## src/rtl/panda_rf_write_queue.sv

```systemverilog
// rtl/panda_rf_write_queue.sv - in-order register-file writeback queue with operand forwarding
//
// Purpose: buffers LSU/ALU writebacks in a small FIFO, drains the head to the
// register-file write port whenever the port is free, and lets decode look up
// pending (not yet written) values by register address.
//
// Ports:
//   clk_i, rst_i                         clock, synchronous active-high reset
//   lsu_valid_i/addr_i/data_i, lsu_ready_o   load-unit writeback request (priority)
//   alu_valid_i/addr_i/data_i, alu_ready_o   ALU writeback request
//   rf_stall_i                           register-file write port busy
//   rd_addr_o/rd_data_o/rd_we_o          register-file write port (FIFO head)
//   rs1_addr_i, rs2_addr_i               decode read addresses
//   rs1_fwd_valid_o/data_o, rs2_fwd_*    youngest pending value per read port
//   count_o                              occupied entries
module panda_rf_write_queue #(
    parameter int Width  = 32,
    parameter int Depth  = 32,
    parameter int QDepth = 4,
    localparam int AW    = $clog2(Depth),
    localparam int QAW   = $clog2(QDepth),
    localparam int CW    = QAW + 1
) (
    input  logic             clk_i,
    input  logic             rst_i,
    input  logic             lsu_valid_i,
    input  logic [AW-1:0]    lsu_addr_i,
    input  logic [Width-1:0] lsu_data_i,
    output logic             lsu_ready_o,
    input  logic             alu_valid_i,
    input  logic [AW-1:0]    alu_addr_i,
    input  logic [Width-1:0] alu_data_i,
    output logic             alu_ready_o,
    input  logic             rf_stall_i,
    output logic [AW-1:0]    rd_addr_o,
    output logic [Width-1:0] rd_data_o,
    output logic             rd_we_o,
    input  logic [AW-1:0]    rs1_addr_i,
    input  logic [AW-1:0]    rs2_addr_i,
    output logic             rs1_fwd_valid_o,
    output logic [Width-1:0] rs1_fwd_data_o,
    output logic             rs2_fwd_valid_o,
    output logic [Width-1:0] rs2_fwd_data_o,
    output logic [CW-1:0]    count_o
);

    logic [AW-1:0]    addr_q [QDepth];
    logic [Width-1:0] data_q [QDepth];
    logic [QAW-1:0]   wr_ptr;
    logic [QAW-1:0]   rd_ptr;
    logic [CW-1:0]    count;

    logic             empty;
    logic             pop;
    logic             space;
    logic             lsu_take;
    logic             alu_take;
    logic             push;
    logic [AW-1:0]    push_addr;
    logic [Width-1:0] push_data;

    assign empty = (count == '0);
    // A write presented while reset is asserted would escape the flush, so the
    // port is held off during reset.
    assign pop   = !empty && !rf_stall_i && !rst_i;

    assign rd_we_o   = pop;
    assign rd_addr_o = empty ? '0 : addr_q[rd_ptr];
    assign rd_data_o = empty ? '0 : data_q[rd_ptr];
    assign count_o   = count;

    // A full queue still accepts when the head leaves on the same edge.
    assign space       = (count < CW'(QDepth)) || pop;
    assign lsu_ready_o = space;
    assign alu_ready_o = space && !lsu_valid_i;

    assign lsu_take  = lsu_valid_i && space;
    assign alu_take  = alu_valid_i && alu_ready_o;
    assign push_addr = lsu_valid_i ? lsu_addr_i : alu_addr_i;
    assign push_data = lsu_valid_i ? lsu_data_i : alu_data_i;
    // Writes to register 0 are accepted but dropped here.
    assign push      = (lsu_take || alu_take) && (push_addr != '0);

    always_ff @(posedge clk_i) begin
        if (rst_i) begin
            wr_ptr <= '0;
            rd_ptr <= '0;
            count  <= '0;
        end else begin
            if (push) begin
                wr_ptr <= wr_ptr + 1'b1;
            end
            if (pop) begin
                rd_ptr <= rd_ptr + 1'b1;
            end
            case ({push, pop})
                2'b10:   count <= count + 1'b1;
                2'b01:   count <= count - 1'b1;
                default: count <= count;
            endcase
        end
    end

    // When full with push and pop together, wr_ptr == rd_ptr: the head is
    // read combinationally before this edge overwrites the slot.
    always_ff @(posedge clk_i) begin
        if (push && !rst_i) begin
            addr_q[wr_ptr] <= push_addr;
            data_q[wr_ptr] <= push_data;
        end
    end

    // Walk occupied entries oldest to youngest so the last match wins.
    always_comb begin
        logic [QAW-1:0] idx;
        idx             = '0;
        rs1_fwd_valid_o = 1'b0;
        rs1_fwd_data_o  = '0;
        rs2_fwd_valid_o = 1'b0;
        rs2_fwd_data_o  = '0;
        for (int i = 0; i < QDepth; i++) begin
            idx = rd_ptr + QAW'(i);
            if (CW'(i) < count) begin
                if ((rs1_addr_i != '0) && (addr_q[idx] == rs1_addr_i)) begin
                    rs1_fwd_valid_o = 1'b1;
                    rs1_fwd_data_o  = data_q[idx];
                end
                if ((rs2_addr_i != '0) && (addr_q[idx] == rs2_addr_i)) begin
                    rs2_fwd_valid_o = 1'b1;
                    rs2_fwd_data_o  = data_q[idx];
                end
            end
        end
    end

endmodule

```

## config.mk

```make
export PLATFORM = ihp-sg13g2
export DESIGN_NAME = panda_rf_write_queue
export DESIGN_NICKNAME = d
export VERILOG_FILES = /design/src/rtl/panda_rf_write_queue.sv
export SDC_FILE = /design/constraint.sdc
export NUM_CORES = 1
export LEC_CHECK = 0
export BUFFER_PORTS_ARGS = -buffer_cell sg13g2_buf_2
export CORE_MARGIN = 18
export CORE_UTILIZATION = 45
export CTS_CLUSTER_DIAMETER = 30
export DETAILED_ROUTE_END_ITERATION = 8
export PLACE_DENSITY = 0.68
export SETUP_SLACK_MARGIN = 0.5
export SYNTH_ARGS = -nofsm -noshare
export SYNTH_HDL_FRONTEND = slang
export SYNTH_SLANG_ARGS = --single-unit
```

## constraint.sdc

```tcl
create_clock -name clk_i -period 6.1 [get_ports clk_i]
set_clock_uncertainty 0.15 [all_clocks]
set_input_delay 1.22 -clock clk_i [delete_from_list [all_inputs] [get_ports clk_i]]
set_output_delay 1.22 -clock clk_i [all_outputs]
set_load 0.02 [all_outputs]
```

# After elaboration in Yosys (flattened, before gate mapping)
# Memory sizes are Yosys's and may differ from the RTL's. A register that Yosys moved wholly into a read port is not among the register bits.
# Cells that the tools add are included.
dict set report classes {
  eq_ne 10
  n_reduce_logical 26
  magnitude_cmp 5
  addsub 6
  muxes 43
}
# op n
set op_table {}
lappend op_table {{32-bit two-way mux} 18}
lappend op_table {{5-bit equality test} 8}
lappend op_table {{1-bit two-way mux} 18}
lappend op_table {{1-bit logical AND} 15}
lappend op_table {{5-bit nonzero test} 3}
lappend op_table {{5-bit two-way mux} 2}
lappend op_table {{2-bit two-way mux} 4}
lappend op_table {{1-bit by 3-bit < comparator with 1-bit output, first input constant} 2}
lappend op_table {{2-bit by 3-bit < comparator with 1-bit output, first input constant} 2}
lappend op_table {{3-bit one-hot mux with 2 select lines} 1}
lappend op_table {{2-bit by 1-bit adder with 2-bit output, second input constant} 2}
lappend op_table {{2-bit adder, second input constant} 2}
lappend op_table {{1-bit logical NOT} 4}
lappend op_table {{3-bit by 1-bit adder with 3-bit output, second input constant} 1}
lappend op_table {{3-bit logical NOT} 1}
lappend op_table {{3-bit < comparator, second input constant} 1}
lappend op_table {{3-bit by 1-bit subtractor with 3-bit output, second input constant} 1}
lappend op_table {{2-bit by 1-bit equality test with 1-bit output, second input constant} 1}
lappend op_table {{2-bit equality test, second input constant} 1}
lappend op_table {{1-bit logical OR} 2}
lappend op_table {{2-bit nonzero test} 1}
dict set report totals {
  mem_bits_rw 148
  mem_count 2
  in_bits 89
  ff_bits 7
}
# memory depth width rd rd_clocked_by_memory_dff write_ports line
set memory_table {}
lappend memory_table {data_q 4 32 4 1 1 48} ;# logic [Width-1:0] data_q [QDepth];
lappend memory_table {addr_q 4 5 4 1 1 47} ;# logic [AW-1:0] addr_q [QDepth];

# Longest topological paths before layout
# Gate-level depths: netlist of the first run.
dict set report logic_depth {
  ltp_word 12
  depth_mapped 12
  mapped_depth_nobuf 6
}

# Worst setup path after synthesis of the first run
# Ideal clock, no wire load.
dict set report synth_timing {
  path_kind {input-to-output}
  start {input port rs1_addr_i[2]}
  end {output port rs1_fwd_data_o[10]}
  arrival_time_ns 2.476
  t_required_ns 4.730
  slack_ns 2.254
  cell_stages 9
  path_cell_list {buf_1 > nor4_2 > or3_1 > a221oi_1 > nand3_1 > buf_4 > buf_16 > mux2_1 > a221oi_1}
}
dict set report synth_via {
  elab_chain_cells 10
  word_cells_on_any_way 17
}
# item line
set synth_lines {}
lappend synth_lines {{start, declared} 38} ;# input logic [AW-1:0] rs1_addr_i,
lappend synth_lines {{5-bit equality test or 5-bit nonzero test (tied branches)} 124} ;# if ((rs1_addr_i != '0) && (addr_q[idx] == rs1_addr_i)) begin
lappend synth_lines {{1-bit logical AND} 124}
lappend synth_lines {{32-bit two-way mux} 124}
lappend synth_lines {{32-bit two-way mux} 123} ;# if (CW'(i) < count) begin
lappend synth_lines {{32-bit two-way mux} 124}
lappend synth_lines {{32-bit two-way mux} 123}
lappend synth_lines {{32-bit two-way mux} 124}
lappend synth_lines {{32-bit two-way mux} 123}
lappend synth_lines {{32-bit two-way mux} 124}
lappend synth_lines {{32-bit two-way mux (*)} 123}
lappend synth_lines {{end, declared} 41} ;# output logic [Width-1:0] rs1_fwd_data_o,
# Mark *: on every way between the ends. The rest lies on a longest branch, timed or not.

# Worst setup path in the final report of the first run
dict set report layout_timing {
  start {register rd_ptr[0]}
  end {output port rs1_fwd_data_o[29]}
}
dict set report layout_via {
  elab_chain_cells 10
  word_cells_on_any_way 17
}
# item line
set layout_lines {}
lappend layout_lines {{start, declared} 50} ;# logic [QAW-1:0] rd_ptr;
lappend layout_lines {{start signal, assigned} 94} ;# rd_ptr <= rd_ptr + 1'b1;
lappend layout_lines {{2-bit by 1-bit adder with 2-bit output} 122} ;# idx = rd_ptr + QAW'(i);
lappend layout_lines {{memory 4 x 5 bit} -}
lappend layout_lines {{5-bit equality test} 124}
lappend layout_lines {{1-bit logical AND} 124}
lappend layout_lines {{32-bit two-way mux} 124}
lappend layout_lines {{32-bit two-way mux} 123}
lappend layout_lines {{32-bit two-way mux} 124}
lappend layout_lines {{32-bit two-way mux} 123}
lappend layout_lines {{32-bit two-way mux} 124}
lappend layout_lines {{32-bit two-way mux (*)} 123}
# Marked as above.

==> flow_metrics.env, run 1 <==
export IMPL_cts_tree="done"
export IMPL_antenna_found_initial=0
export IMPL_hold_ws_ps=158.3
export IMPL_startpoint_type="flip-flop"
export IMPL_cpMostUsedCell="buf_1"
export IMPL_fp_dieW_um=268.1
export IMPL_grt_pass1_wl_um=87930
export IMPL_required_ps=4730
export IMPL_wirelength_um=57370
export IMPL_ys_types=32
export IMPL_clockBufferDepth=3
export IMPL_yosysWarnings=1
export IMPL_wl_metal2_um=29430
export IMPL_cts_buffers=49
export IMPL_fin_tns_setup_ps=0
export IMPL_synth_simple_area_share=0.1597
export IMPL_max_freq_ghz=0.2128
export IMPL_cts_sinks=157
export IMPL_place_inst=1871
export IMPL_violations="max-fanout violations"
export IMPL_post_synth_cell_area_avg_um2=15.93
export IMPL_rsz0062_at_grt="no"
export IMPL_fin_crit_sh=0.7702
export IMPL_synth_flop_cell="dfrbpq_1"
export IMPL_grt_overflow=0
export IMPL_nNetsFinal=2011
export IMPL_max_stage_delay_ps=420
export IMPL_synth_seq_area_share=0.3172
export IMPL_crit_family="buffers and inverters"
export IMPL_slew_headroom=0.7412
export IMPL_leakage_uw=1.769
export IMPL_dr_wl_metal3_um=25700
export IMPL_routedWlPerCell_um=29.83
export IMPL_synth_seq_cells=157
export IMPL_drt_iter0_markers=750
export IMPL_regArea_um2=7691
export IMPL_finalNonFillerCells=1923
export IMPL_criticalPathCategory="flip-flop to output port"
export IMPL_num_io_pins=198
export IMPL_finalPower_uw=4755
export IMPL_period_needed_ps=4698
export IMPL_synth_area_um2=24250
export IMPL_cp_arrival_ps=3330
export IMPL_holdBufCountCts=0
export IMPL_multi_input_area_um2=13880
export IMPL_cts_root_buf="buf_8"
export IMPL_grt_max_degree=17
export IMPL_fillers=3100
export IMPL_track_usage=0.1033
export IMPL_portBuffers=197
export IMPL_pwr_density_cell_nw_per_um2=172.4
export IMPL_num_tap_cells=0
export IMPL_clk_pin_slew_worst_paths_ps=30
export IMPL_cts_resized=0
export IMPL_peakVddDrop_uv=2970
export IMPL_worstSetupEndpointType="output port"
export IMPL_drv_fanout=1
export IMPL_start_util=0.4536
export IMPL_areaGrowthSynthToFinish_pct=13.72
export IMPL_crit_buf_inv=6
export IMPL_synth_mux_area_frac=0.2083
export IMPL_dieHeight_um=268.1
export IMPL_antenna_cells=0
export IMPL_place_congestion=0.5694
export IMPL_drc_errors=0
export IMPL_clk_latency_ps=370
export IMPL_dp_final_hpwl_um=46680
export IMPL_synth_xor_area_frac=0.02454
export IMPL_synth_comb_area_leader="multiplexers"
export IMPL_core_um2=53460
export IMPL_slew_violations=0
export IMPL_die_area_um2=71890
export IMPL_setup_viol=0
export IMPL_maxCapViolCount=0
export IMPL_hold_viol=0
export IMPL_critical_path_slowest_cell="nand2_1"
export IMPL_cp_max_fo=8
export IMPL_antenna_left=0
export IMPL_cts_max_level=5
export IMPL_wl_metal4_um=2244
export IMPL_synthCells=1522
export IMPL_drive_gt1_frac=0.1284
export IMPL_path_cells="buf_1 > buf_1 > mux4_1 > xor2_1 > nor4_1 > nand2_1 > and2_1 > buf_1 > buf_1 > buf_1 > a221oi_1 > buf_2"
export IMPL_first_global_vias=12473
export IMPL_vias=12262
export IMPL_drt_first_pass_iters=5
export IMPL_synth_compound_area_share=0.1800
export IMPL_worstMarginPinSlew_ps=648.8
export IMPL_status="finished with violations"
export IMPL_hold_path_class="flip-flop to flip-flop"
export IMPL_num_rows=61
export IMPL_via_per_inst=6.376
export IMPL_cts_setup_buffers=0
## cell type report
| cell class | instances | share of cell area |
|---|---|---|
| flip-flops and latches | 157 | 0.2789 |
| repair buffers | 380 | 0.1130 |
| inverters | 41 | 0.008094 |
| tie cells | 157 | 0.04132 |
| multi-input cells | 1136 | 0.5035 |
| clock inverters | 3 | 0.0005922 |
| clock buffers | 49 | 0.05455 |
## per-stage QoR
stage               instance area [um2]    util  setup slack, ps
finish                            27570  0.5158             1402
global route                      27570  0.5158             1150
CTS                               27570  0.5158             1370
detailed placement                26050  0.4874             1377
global placement                  26050  0.4874             1448
floorplan                         25380       -             2254
## layer usage
layer | up-vias | share of wire | GRT usage
Metal5 | - | 0 | 0
Metal4 | 0 | 0.039 | 0.001855
Metal3 | 313 | 0.45 | 0.1655
Metal2 | 5673 | 0.51 | 0.2552
Metal1 | 6276 | - | -
## state kept, by name, summed over array words and instances (netlist names), named ones only
| name | flops |
|---|---|
| rd_ptr | 2 |
| addr_q | 20 |
| data_q | 128 |
| count_o | 3 |
| wr_ptr | 2 |
## power by group
part	internal, uW	switching [uW]
logic	686	744
registers	1920	265
clock network	779	355
## logic make-up after synthesis
kind of cell	count (synthesis)
AOI/OAI and AO/OA	426
muxes	186
other	1
buffers and inverters	228
DFF	157
xor gates and xnor gates	41
and+or+nand+nor	483
## worst reg2reg max path, delay by kind of cell, from the launching register on
family | cells | stage delay [ps]
and+or+nand+nor | 2 | 520
buffers and inverters | 5 | 950
DFF | 1 | 260
AOI/OAI and AO/OA | 2 | 460
## synth_stat cells (all sizes together) (7+ instances only)
master | number | area share
buf | 187 | 0.10
a21oi | 105 | 0.039
mux4 | 84 | 0.13
a21o | 33 | 0.017
nand2 | 193 | 0.058
xor2 | 18 | 0.011
mux2 | 102 | 0.076
nand4 | 7 | 0.0031
nor4 | 10 | 0.0049
nor2b | 74 | 0.028
xnor2 | 23 | 0.014
inv | 41 | 0.0092
nand3 | 33 | 0.012
o21ai | 218 | 0.082
nor2 | 137 | 0.041
a221oi | 70 | 0.042
dfrbpq | 157 | 0.32
## worst paths after layout
kind	startpoint	endpoint	slack [ps]	depth (start not counted)
setup reg to reg	count_o[2]	data_q[2][19]	3630	9
hold / removal	data_q[3][1]	data_q[3][1]	160	2
setup / recovery	rd_ptr[0]	rs1_fwd_data_o[29]	1400	12
hold reg to reg	data_q[3][1]	data_q[3][1]	160	2
## cell usage in the layout, fill, tap and decap left out, drive strengths merged, types with 44 or more instances in the layout
master,count
buf,429
o21ai,218
nand2,193
dfrbpq,157
tiehi,157
nor2,137
a21oi,105
mux2,102
mux4,84
nor2b,74
a221oi,70
inv,44
No activity file was read; power rests on OpenSTA's default activity.
==> run 2: changes to the inputs <==
--- a/config.mk
+++ b/config.mk
@@ -5,12 +5,13 @@
 export SDC_FILE = /design/constraint.sdc
 export NUM_CORES = 1
 export LEC_CHECK = 0
+export ABC_AREA = 1
 export BUFFER_PORTS_ARGS = -buffer_cell sg13g2_buf_2
 export CORE_MARGIN = 18
 export CORE_UTILIZATION = 45
 export CTS_CLUSTER_DIAMETER = 30
 export DETAILED_ROUTE_END_ITERATION = 8
-export PLACE_DENSITY = 0.68
+export PLACE_DENSITY = 0.69
 export SETUP_SLACK_MARGIN = 0.5
 export SYNTH_ARGS = -nofsm -noshare
 export SYNTH_HDL_FRONTEND = slang
==> constraint.sdc (replaced) <==
create_clock -name clk_i -period 4.2 [get_ports clk_i]
set_clock_uncertainty 0.15 [all_clocks]
set_input_delay 0.84 -clock clk_i [delete_from_list [all_inputs] [get_ports clk_i]]
set_output_delay 0.84 -clock clk_i [all_outputs]
set_load 0.02 [all_outputs]
==> flow_metrics.env, run 2 <==
export IMPL_status="finished with violations"
export IMPL_violations="max-fanout violations"
export IMPL_dr_wl_metal3_um=31050
export IMPL_rsz0062_at_grt="yes"
export IMPL_die_area_um2=80940
export IMPL_wl_metal4_um=4663
export IMPL_portBuffers=197
export IMPL_required_ps=3210
export IMPL_ys_types=29
export IMPL_fp_dieW_um=284.5
export IMPL_wl_metal2_um=35440
export IMPL_worstMarginPinSlew_ps=556.9
export IMPL_synth_area_leaders="dfrbpq_1, nand2_1, o21ai_1, a21oi_1, nand2_2"
export IMPL_wirelength_um=71270
export IMPL_clk_pin_slew_worst_paths_ps=30
export IMPL_start_util=0.4557
export IMPL_grt_pass1_wl_um=108500
export IMPL_synth_top_cells_by_count="nand2_1, o21ai_1, a21oi_1, inv_1, nor2_1"
export IMPL_cts_root_buf="buf_8"
export IMPL_via_per_inst=5.875
export IMPL_antenna_cells=0
export IMPL_clk_latency_ps=370
export IMPL_synthCells=2332
export IMPL_layout_commonest_cell="nand2_1"
export IMPL_setup_viol=0
export IMPL_vias=16503
export IMPL_drt_iter0_markers=1213
export IMPL_grt_overflow=0
export IMPL_core_um2=60970
export IMPL_cp_max_fo=8
export IMPL_first_global_vias=15775
export IMPL_largest_register_ffs=128
export IMPL_period_needed_ps=3492
export IMPL_synth_seq_area_share=0.2768
export IMPL_pwr_density_cell_nw_per_um2=229.5
export IMPL_antenna_found_initial=0
export IMPL_peakVddDrop_uv=13470
export IMPL_routedWlPerCell_um=25.37
export IMPL_r2r_start="count_o[0]"
export IMPL_leakage_uw=2.000
export IMPL_startpoint_type="flip-flop"
export IMPL_dp_final_hpwl_um=57580
export IMPL_num_rows=65
export IMPL_drc_errors=0
export IMPL_cts_buffers=49
export IMPL_yosys_area_top_type="dfrbpq_1"
export IMPL_hold_path_class="flip-flop to flip-flop"
export IMPL_yosysMostFrequentCell="nand2_1"
export IMPL_cts_tree="done"
export IMPL_fin_crit_sh=0.8315
export IMPL_finalPower_uw=7155
export IMPL_grt_max_degree=17
export IMPL_drt_first_pass_iters=5
export IMPL_worstSetupEndpointType="output port"
export IMPL_clockBufferDepth=3
export IMPL_yosys_area_top_type_share=0.2768
export IMPL_hold_viol=0
export IMPL_synth_flop_cell="dfrbpq_1"
export IMPL_cp_arrival_ps=2500
export IMPL_synth_area_um2=27790
export IMPL_num_tap_cells=0
export IMPL_criticalPathCategory="flip-flop to output port"
export IMPL_hp_start="data_q[1][7]"
export IMPL_critical_path_startpoint="rd_ptr[0]"
export IMPL_yosysWarnings=1
export IMPL_synth_seq_cells=157
export IMPL_slew_violations=0
export IMPL_num_io_pins=198
export IMPL_slew_headroom=0.7779
export IMPL_regMostFlops="data_q"
export IMPL_dieHeight_um=284.5
export IMPL_cts_max_level=5
export IMPL_cts_sinks=157
export IMPL_track_usage=0.1135
export IMPL_antenna_left=0
export IMPL_fin_tns_setup_ps=0
export IMPL_nNetsFinal=2897
export IMPL_post_synth_cell_area_avg_um2=11.92
export IMPL_max_freq_ghz=0.2863
export IMPL_drive_gt1_frac=0.1655
export IMPL_layout_common_cells="nand2_1, o21ai_1, a21oi_1"
export IMPL_areaGrowthSynthToFinish_pct=12.20
export IMPL_drv_fanout=1
export IMPL_place_congestion=0.5368
export IMPL_maxCapViolCount=0
## run 2: changes by cell type in the layout (fill, tap and decap cells not counted), moves of 31 or more
| cell | delta |
|---|---|
| a21o_1 | -33 |
| a21oi_1 | +140 |
| a221oi_1 | -70 |
| a22oi_1 | +31 |
| buf_1 | +46 |
| buf_2 | +36 |
| inv_1 | +165 |
| mux2_1 | -69 |
| mux4_1 | -84 |
| nand2_1 | +334 |
| nand2_2 | +119 |
| nand3_1 | +67 |
| nor3_1 | +60 |
| o21ai_1 | +74 |
## run 2: timing repair
item / in CTS / in global routing
setup buffers: 11 / 11
setup endpoints to repair: 63 / 64
pin swaps: 5 / 4
resized for setup: 5 / 30
hold buffers: 0 / 0
## run 2: kinds of logic (layout without fill, tap and decap cells)
| logic type | count (synthesis) | count (layout) | share of synthesized area |
|---|---|---|---|
| xor gates and xnor gates | 32 | 32 | 0.01672 |
| DFF | 157 | 157 | 0.2768 |
| other | 1 | 157 | 0.0002612 |
| and+or+nand+nor | 1096 | 1096 | 0.3243 |
| buffers and inverters | 415 | 736 | 0.1572 |
| muxes | 33 | 33 | 0.02155 |
| AOI/OAI and AO/OA | 598 | 598 | 0.2031 |
## run 2: path summary, 6_finish.rpt
check        depth (start not counted)                  to  slack, ps
max                                 17  rs2_fwd_data_o[16]        710
max reg2reg                         11          count_o[2]       2050
min                                  2        data_q[1][7]        170
min reg2reg                          2        data_q[1][7]        170
## run 2: area by class of cell
cell class / count / area (um2)
multi-input combinational: 1759 / 15730
timing repair buffer: 470 / 3901
inverter: 214 / 1194
clock buffer: 49 / 1504
clock inverter: 3 / 16.33
sequential: 157 / 7691
tie: 157 / 1139
fill: 3789 / 29800
## run 2: metal layers
layer	track usage	part of all wire
Metal5	0	0.0016
Metal4	0.003404	0.065
Metal3	0.1803	0.44
Metal2	0.2808	0.50
## run 2: report_power, final
group          switching [uW]  internal (uW)
registers                 232           2770
logic                    1630            856
clock network             540           1130
## run 2: worst max-delay path, cell delays in order, from the launching register on
cell and delay [ps]:
dfrbpq_1 250, buf_2 150, buf_2 150, buf_2 150, nand2_1 60, nand2_1 80, inv_1 40, o21ai_1 140
buf_2 120, xnor2_1 80, nand3_1 90, nor2_2 80, buf_8 100, buf_2 160, buf_1 210, nand2_1 120
nand2_2 60, buf_2 100
## run 2: through the flow
| stage | setup slack, ps | std cells | area, um2 | hold slack (ps) | utilization |
|---|---|---|---|---|---|
| after floorplan | 1318 | 2488 | 28920 | 137.3 | - |
| after global placement | 675.6 | 2735 | 29370 | 153.0 | 0.4817 |
| after detailed placement | 630.5 | 2735 | 29370 | 160.6 | 0.4817 |
| after CTS | 500.7 | 2798 | 31010 | 168.5 | 0.5086 |
| after global routing | 473.0 | 2809 | 31180 | 179.8 | 0.5113 |
| final | 707.6 | 2809 | 31180 | 169.6 | 0.5113 |
==> run 3: changes to the inputs <==
--- a/config.mk
+++ b/config.mk
@@ -5,13 +5,13 @@
 export SDC_FILE = /design/constraint.sdc
 export NUM_CORES = 1
 export LEC_CHECK = 0
-export ABC_AREA = 1
+export ABC_AREA = 0
 export BUFFER_PORTS_ARGS = -buffer_cell sg13g2_buf_2
 export CORE_MARGIN = 18
 export CORE_UTILIZATION = 45
 export CTS_CLUSTER_DIAMETER = 30
 export DETAILED_ROUTE_END_ITERATION = 8
-export PLACE_DENSITY = 0.69
+export PLACE_DENSITY = 0.7
 export SETUP_SLACK_MARGIN = 0.5
 export SYNTH_ARGS = -nofsm -noshare
 export SYNTH_HDL_FRONTEND = slang
==> constraint.sdc (replaced) <==
create_clock -name clk_i -period 3.1 [get_ports clk_i]
set_clock_uncertainty 0.15 [all_clocks]
set_input_delay 0.62 -clock clk_i [delete_from_list [all_inputs] [get_ports clk_i]]
set_output_delay 0.62 -clock clk_i [all_outputs]
set_load 0.02 [all_outputs]
==> flow_metrics.env, run 3 (same netlist as run 1, synthesis figures left out) <==
export IMPL_postLayoutCoreUtil=0.5485
export IMPL_start_util=0.4536
export IMPL_first_global_vias=12769
export IMPL_maxCapViolCount=0
export IMPL_cts_buffers=49
export IMPL_drt_iter0_markers=803
export IMPL_regMostFlops="data_q"
export IMPL_cts_tree="done"
export IMPL_violations="max-fanout violations"
export IMPL_antenna_found_initial=0
export IMPL_num_io_pins=198
export IMPL_dp_final_hpwl_um=46980
export IMPL_worstMarginPinSlew_ps=509.2
export IMPL_hold_viol=0
export IMPL_cp_max_fo=8
export IMPL_layout_commonest_cell="buf_2"
export IMPL_clk_pin_slew_worst_paths_ps=30
export IMPL_dr_wl_metal3_um=26420
export IMPL_num_tap_cells=0
export IMPL_largest_register_ffs=128
export IMPL_cts_root_buf="buf_8"
export IMPL_status="finished with violations"
export IMPL_slew_headroom=0.7969
export IMPL_clk_latency_ps=370
export IMPL_holdBufCountCts=0
export IMPL_peakVddDrop_uv=11400
export IMPL_vias=12661
export IMPL_period_needed_ps=3041
export IMPL_via_per_inst=6.324
export IMPL_rsz0062_at_grt="yes"
export IMPL_drv_fanout=1
export IMPL_fillers=2973
export IMPL_wl_metal2_um=29740
export IMPL_grt_pass1_wl_um=89800
export IMPL_required_ps=2330
export IMPL_startpoint_type="flip-flop"
export IMPL_max_freq_ghz=0.3288
export IMPL_criticalPathCategory="flip-flop to output port"
export IMPL_portBuffers=197
export IMPL_placed_area_um2=26510
export IMPL_drc_errors=0
export IMPL_leakage_uw=1.702
export IMPL_hold_path_class="flip-flop to flip-flop"
export IMPL_nNetsFinal=2090
export IMPL_areaGrowthSynthToFinish_pct=20.93
export IMPL_fin_tns_setup_ps=0
export IMPL_wl_metal4_um=2942
export IMPL_fin_crit_sh=0.9810
export IMPL_wirelength_um=59200
export IMPL_drt_first_pass_iters=5
export IMPL_cp_arrival_ps=2270
export IMPL_finalPower_uw=9513
export IMPL_place_inst=1896
export IMPL_setup_viol=0
export IMPL_fp_dieW_um=268.1
export IMPL_antenna_cells=0
export IMPL_num_rows=61
export IMPL_worstSetupEndpointType="output port"
export IMPL_clockBufferDepth=3
export IMPL_die_area_um2=71890
export IMPL_core_um2=53460
export IMPL_antenna_left=0
export IMPL_finalNonFillerCells=2002
export IMPL_design_area_um2=29320
export IMPL_cts_sinks=157
export IMPL_grt_max_degree=17
export IMPL_slew_violations=0
export IMPL_place_congestion=0.5583
export IMPL_cts_max_level=5
export IMPL_drive_gt1_frac=0.1893
export IMPL_dieHeight_um=268.1
export IMPL_grt_overflow=0
export IMPL_pwr_density_cell_nw_per_um2=324.4
export IMPL_track_usage=0.1056
export IMPL_layout_common_cells="buf_2, o21ai_1, nand2_1"
export IMPL_routedWlPerCell_um=29.57
run 3: worst paths after layout:
check | from | endpoint | slack (ps) | cells past startpoint
max reg2reg | count_o[2] | data_q[3][17] | 1030 | 7
min | data_q[3][19] | data_q[3][19] | 160 | 2
max | rd_ptr[1] | rs1_fwd_data_o[8] | 60 | 11
min reg2reg | data_q[3][19] | data_q[3][19] | 160 | 2
run 3: report_power, final:
group	total, uW	internal (uW)	switching (uW)
combinational	2980	1460	1520
clock	2230	1530	701
sequential	4300	3790	513
total	9510	6780	2730
run 3: area by class of cell:
type                    instances  area, um2  share of cell area
clock buffers                  49       1504             0.05130
clock inverters                 3      16.33           0.0005569
inverters                      41      223.2            0.007611
multi-input cells            1136      13970              0.4764
flip-flops and latches        157       7697              0.2625
tie cells                     157       1139             0.03886
repair buffers                459       4774              0.1628
run 3: stage by stage:
step / setup slack [ps] / hold WS [ps]
after CTS: 126.3 / 161.3
after floorplan: 521.1 / 131.2
after global routing: -80.69 / 177.8
final: 58.75 / 158.7
after detailed placement: 22.30 / 154.2
after global placement: 92.88 / 143.0
run 3: what timing repair did:
action                     in CTS  in global routing
pin swaps                      62                 33
setup buffers                  44                 10
setup endpoints to repair      92                 66
cloned                          0                  0
resized for setup             112                 22
run 3: metal layers:
layer	part of all wire	global-route usage	vias up
Metal3	0.45	0.1697	391
Metal1	-	-	6445
Metal4	0.050	0.006703	2
Metal5	0.0015	0.0006181	-
Metal2	0.50	0.2548	5823
run 3: worst max-delay path: stages, from the launching register on:
cell      delay [ps]
dfrbpq_2         250
mux4_1           290
or3_1            140
a221oi_1         180
buf_1            120
nand3_1          150
buf_8            140
buf_16            90
buf_16            80
mux2_1           120
a221oi_1         190
buf_2            150
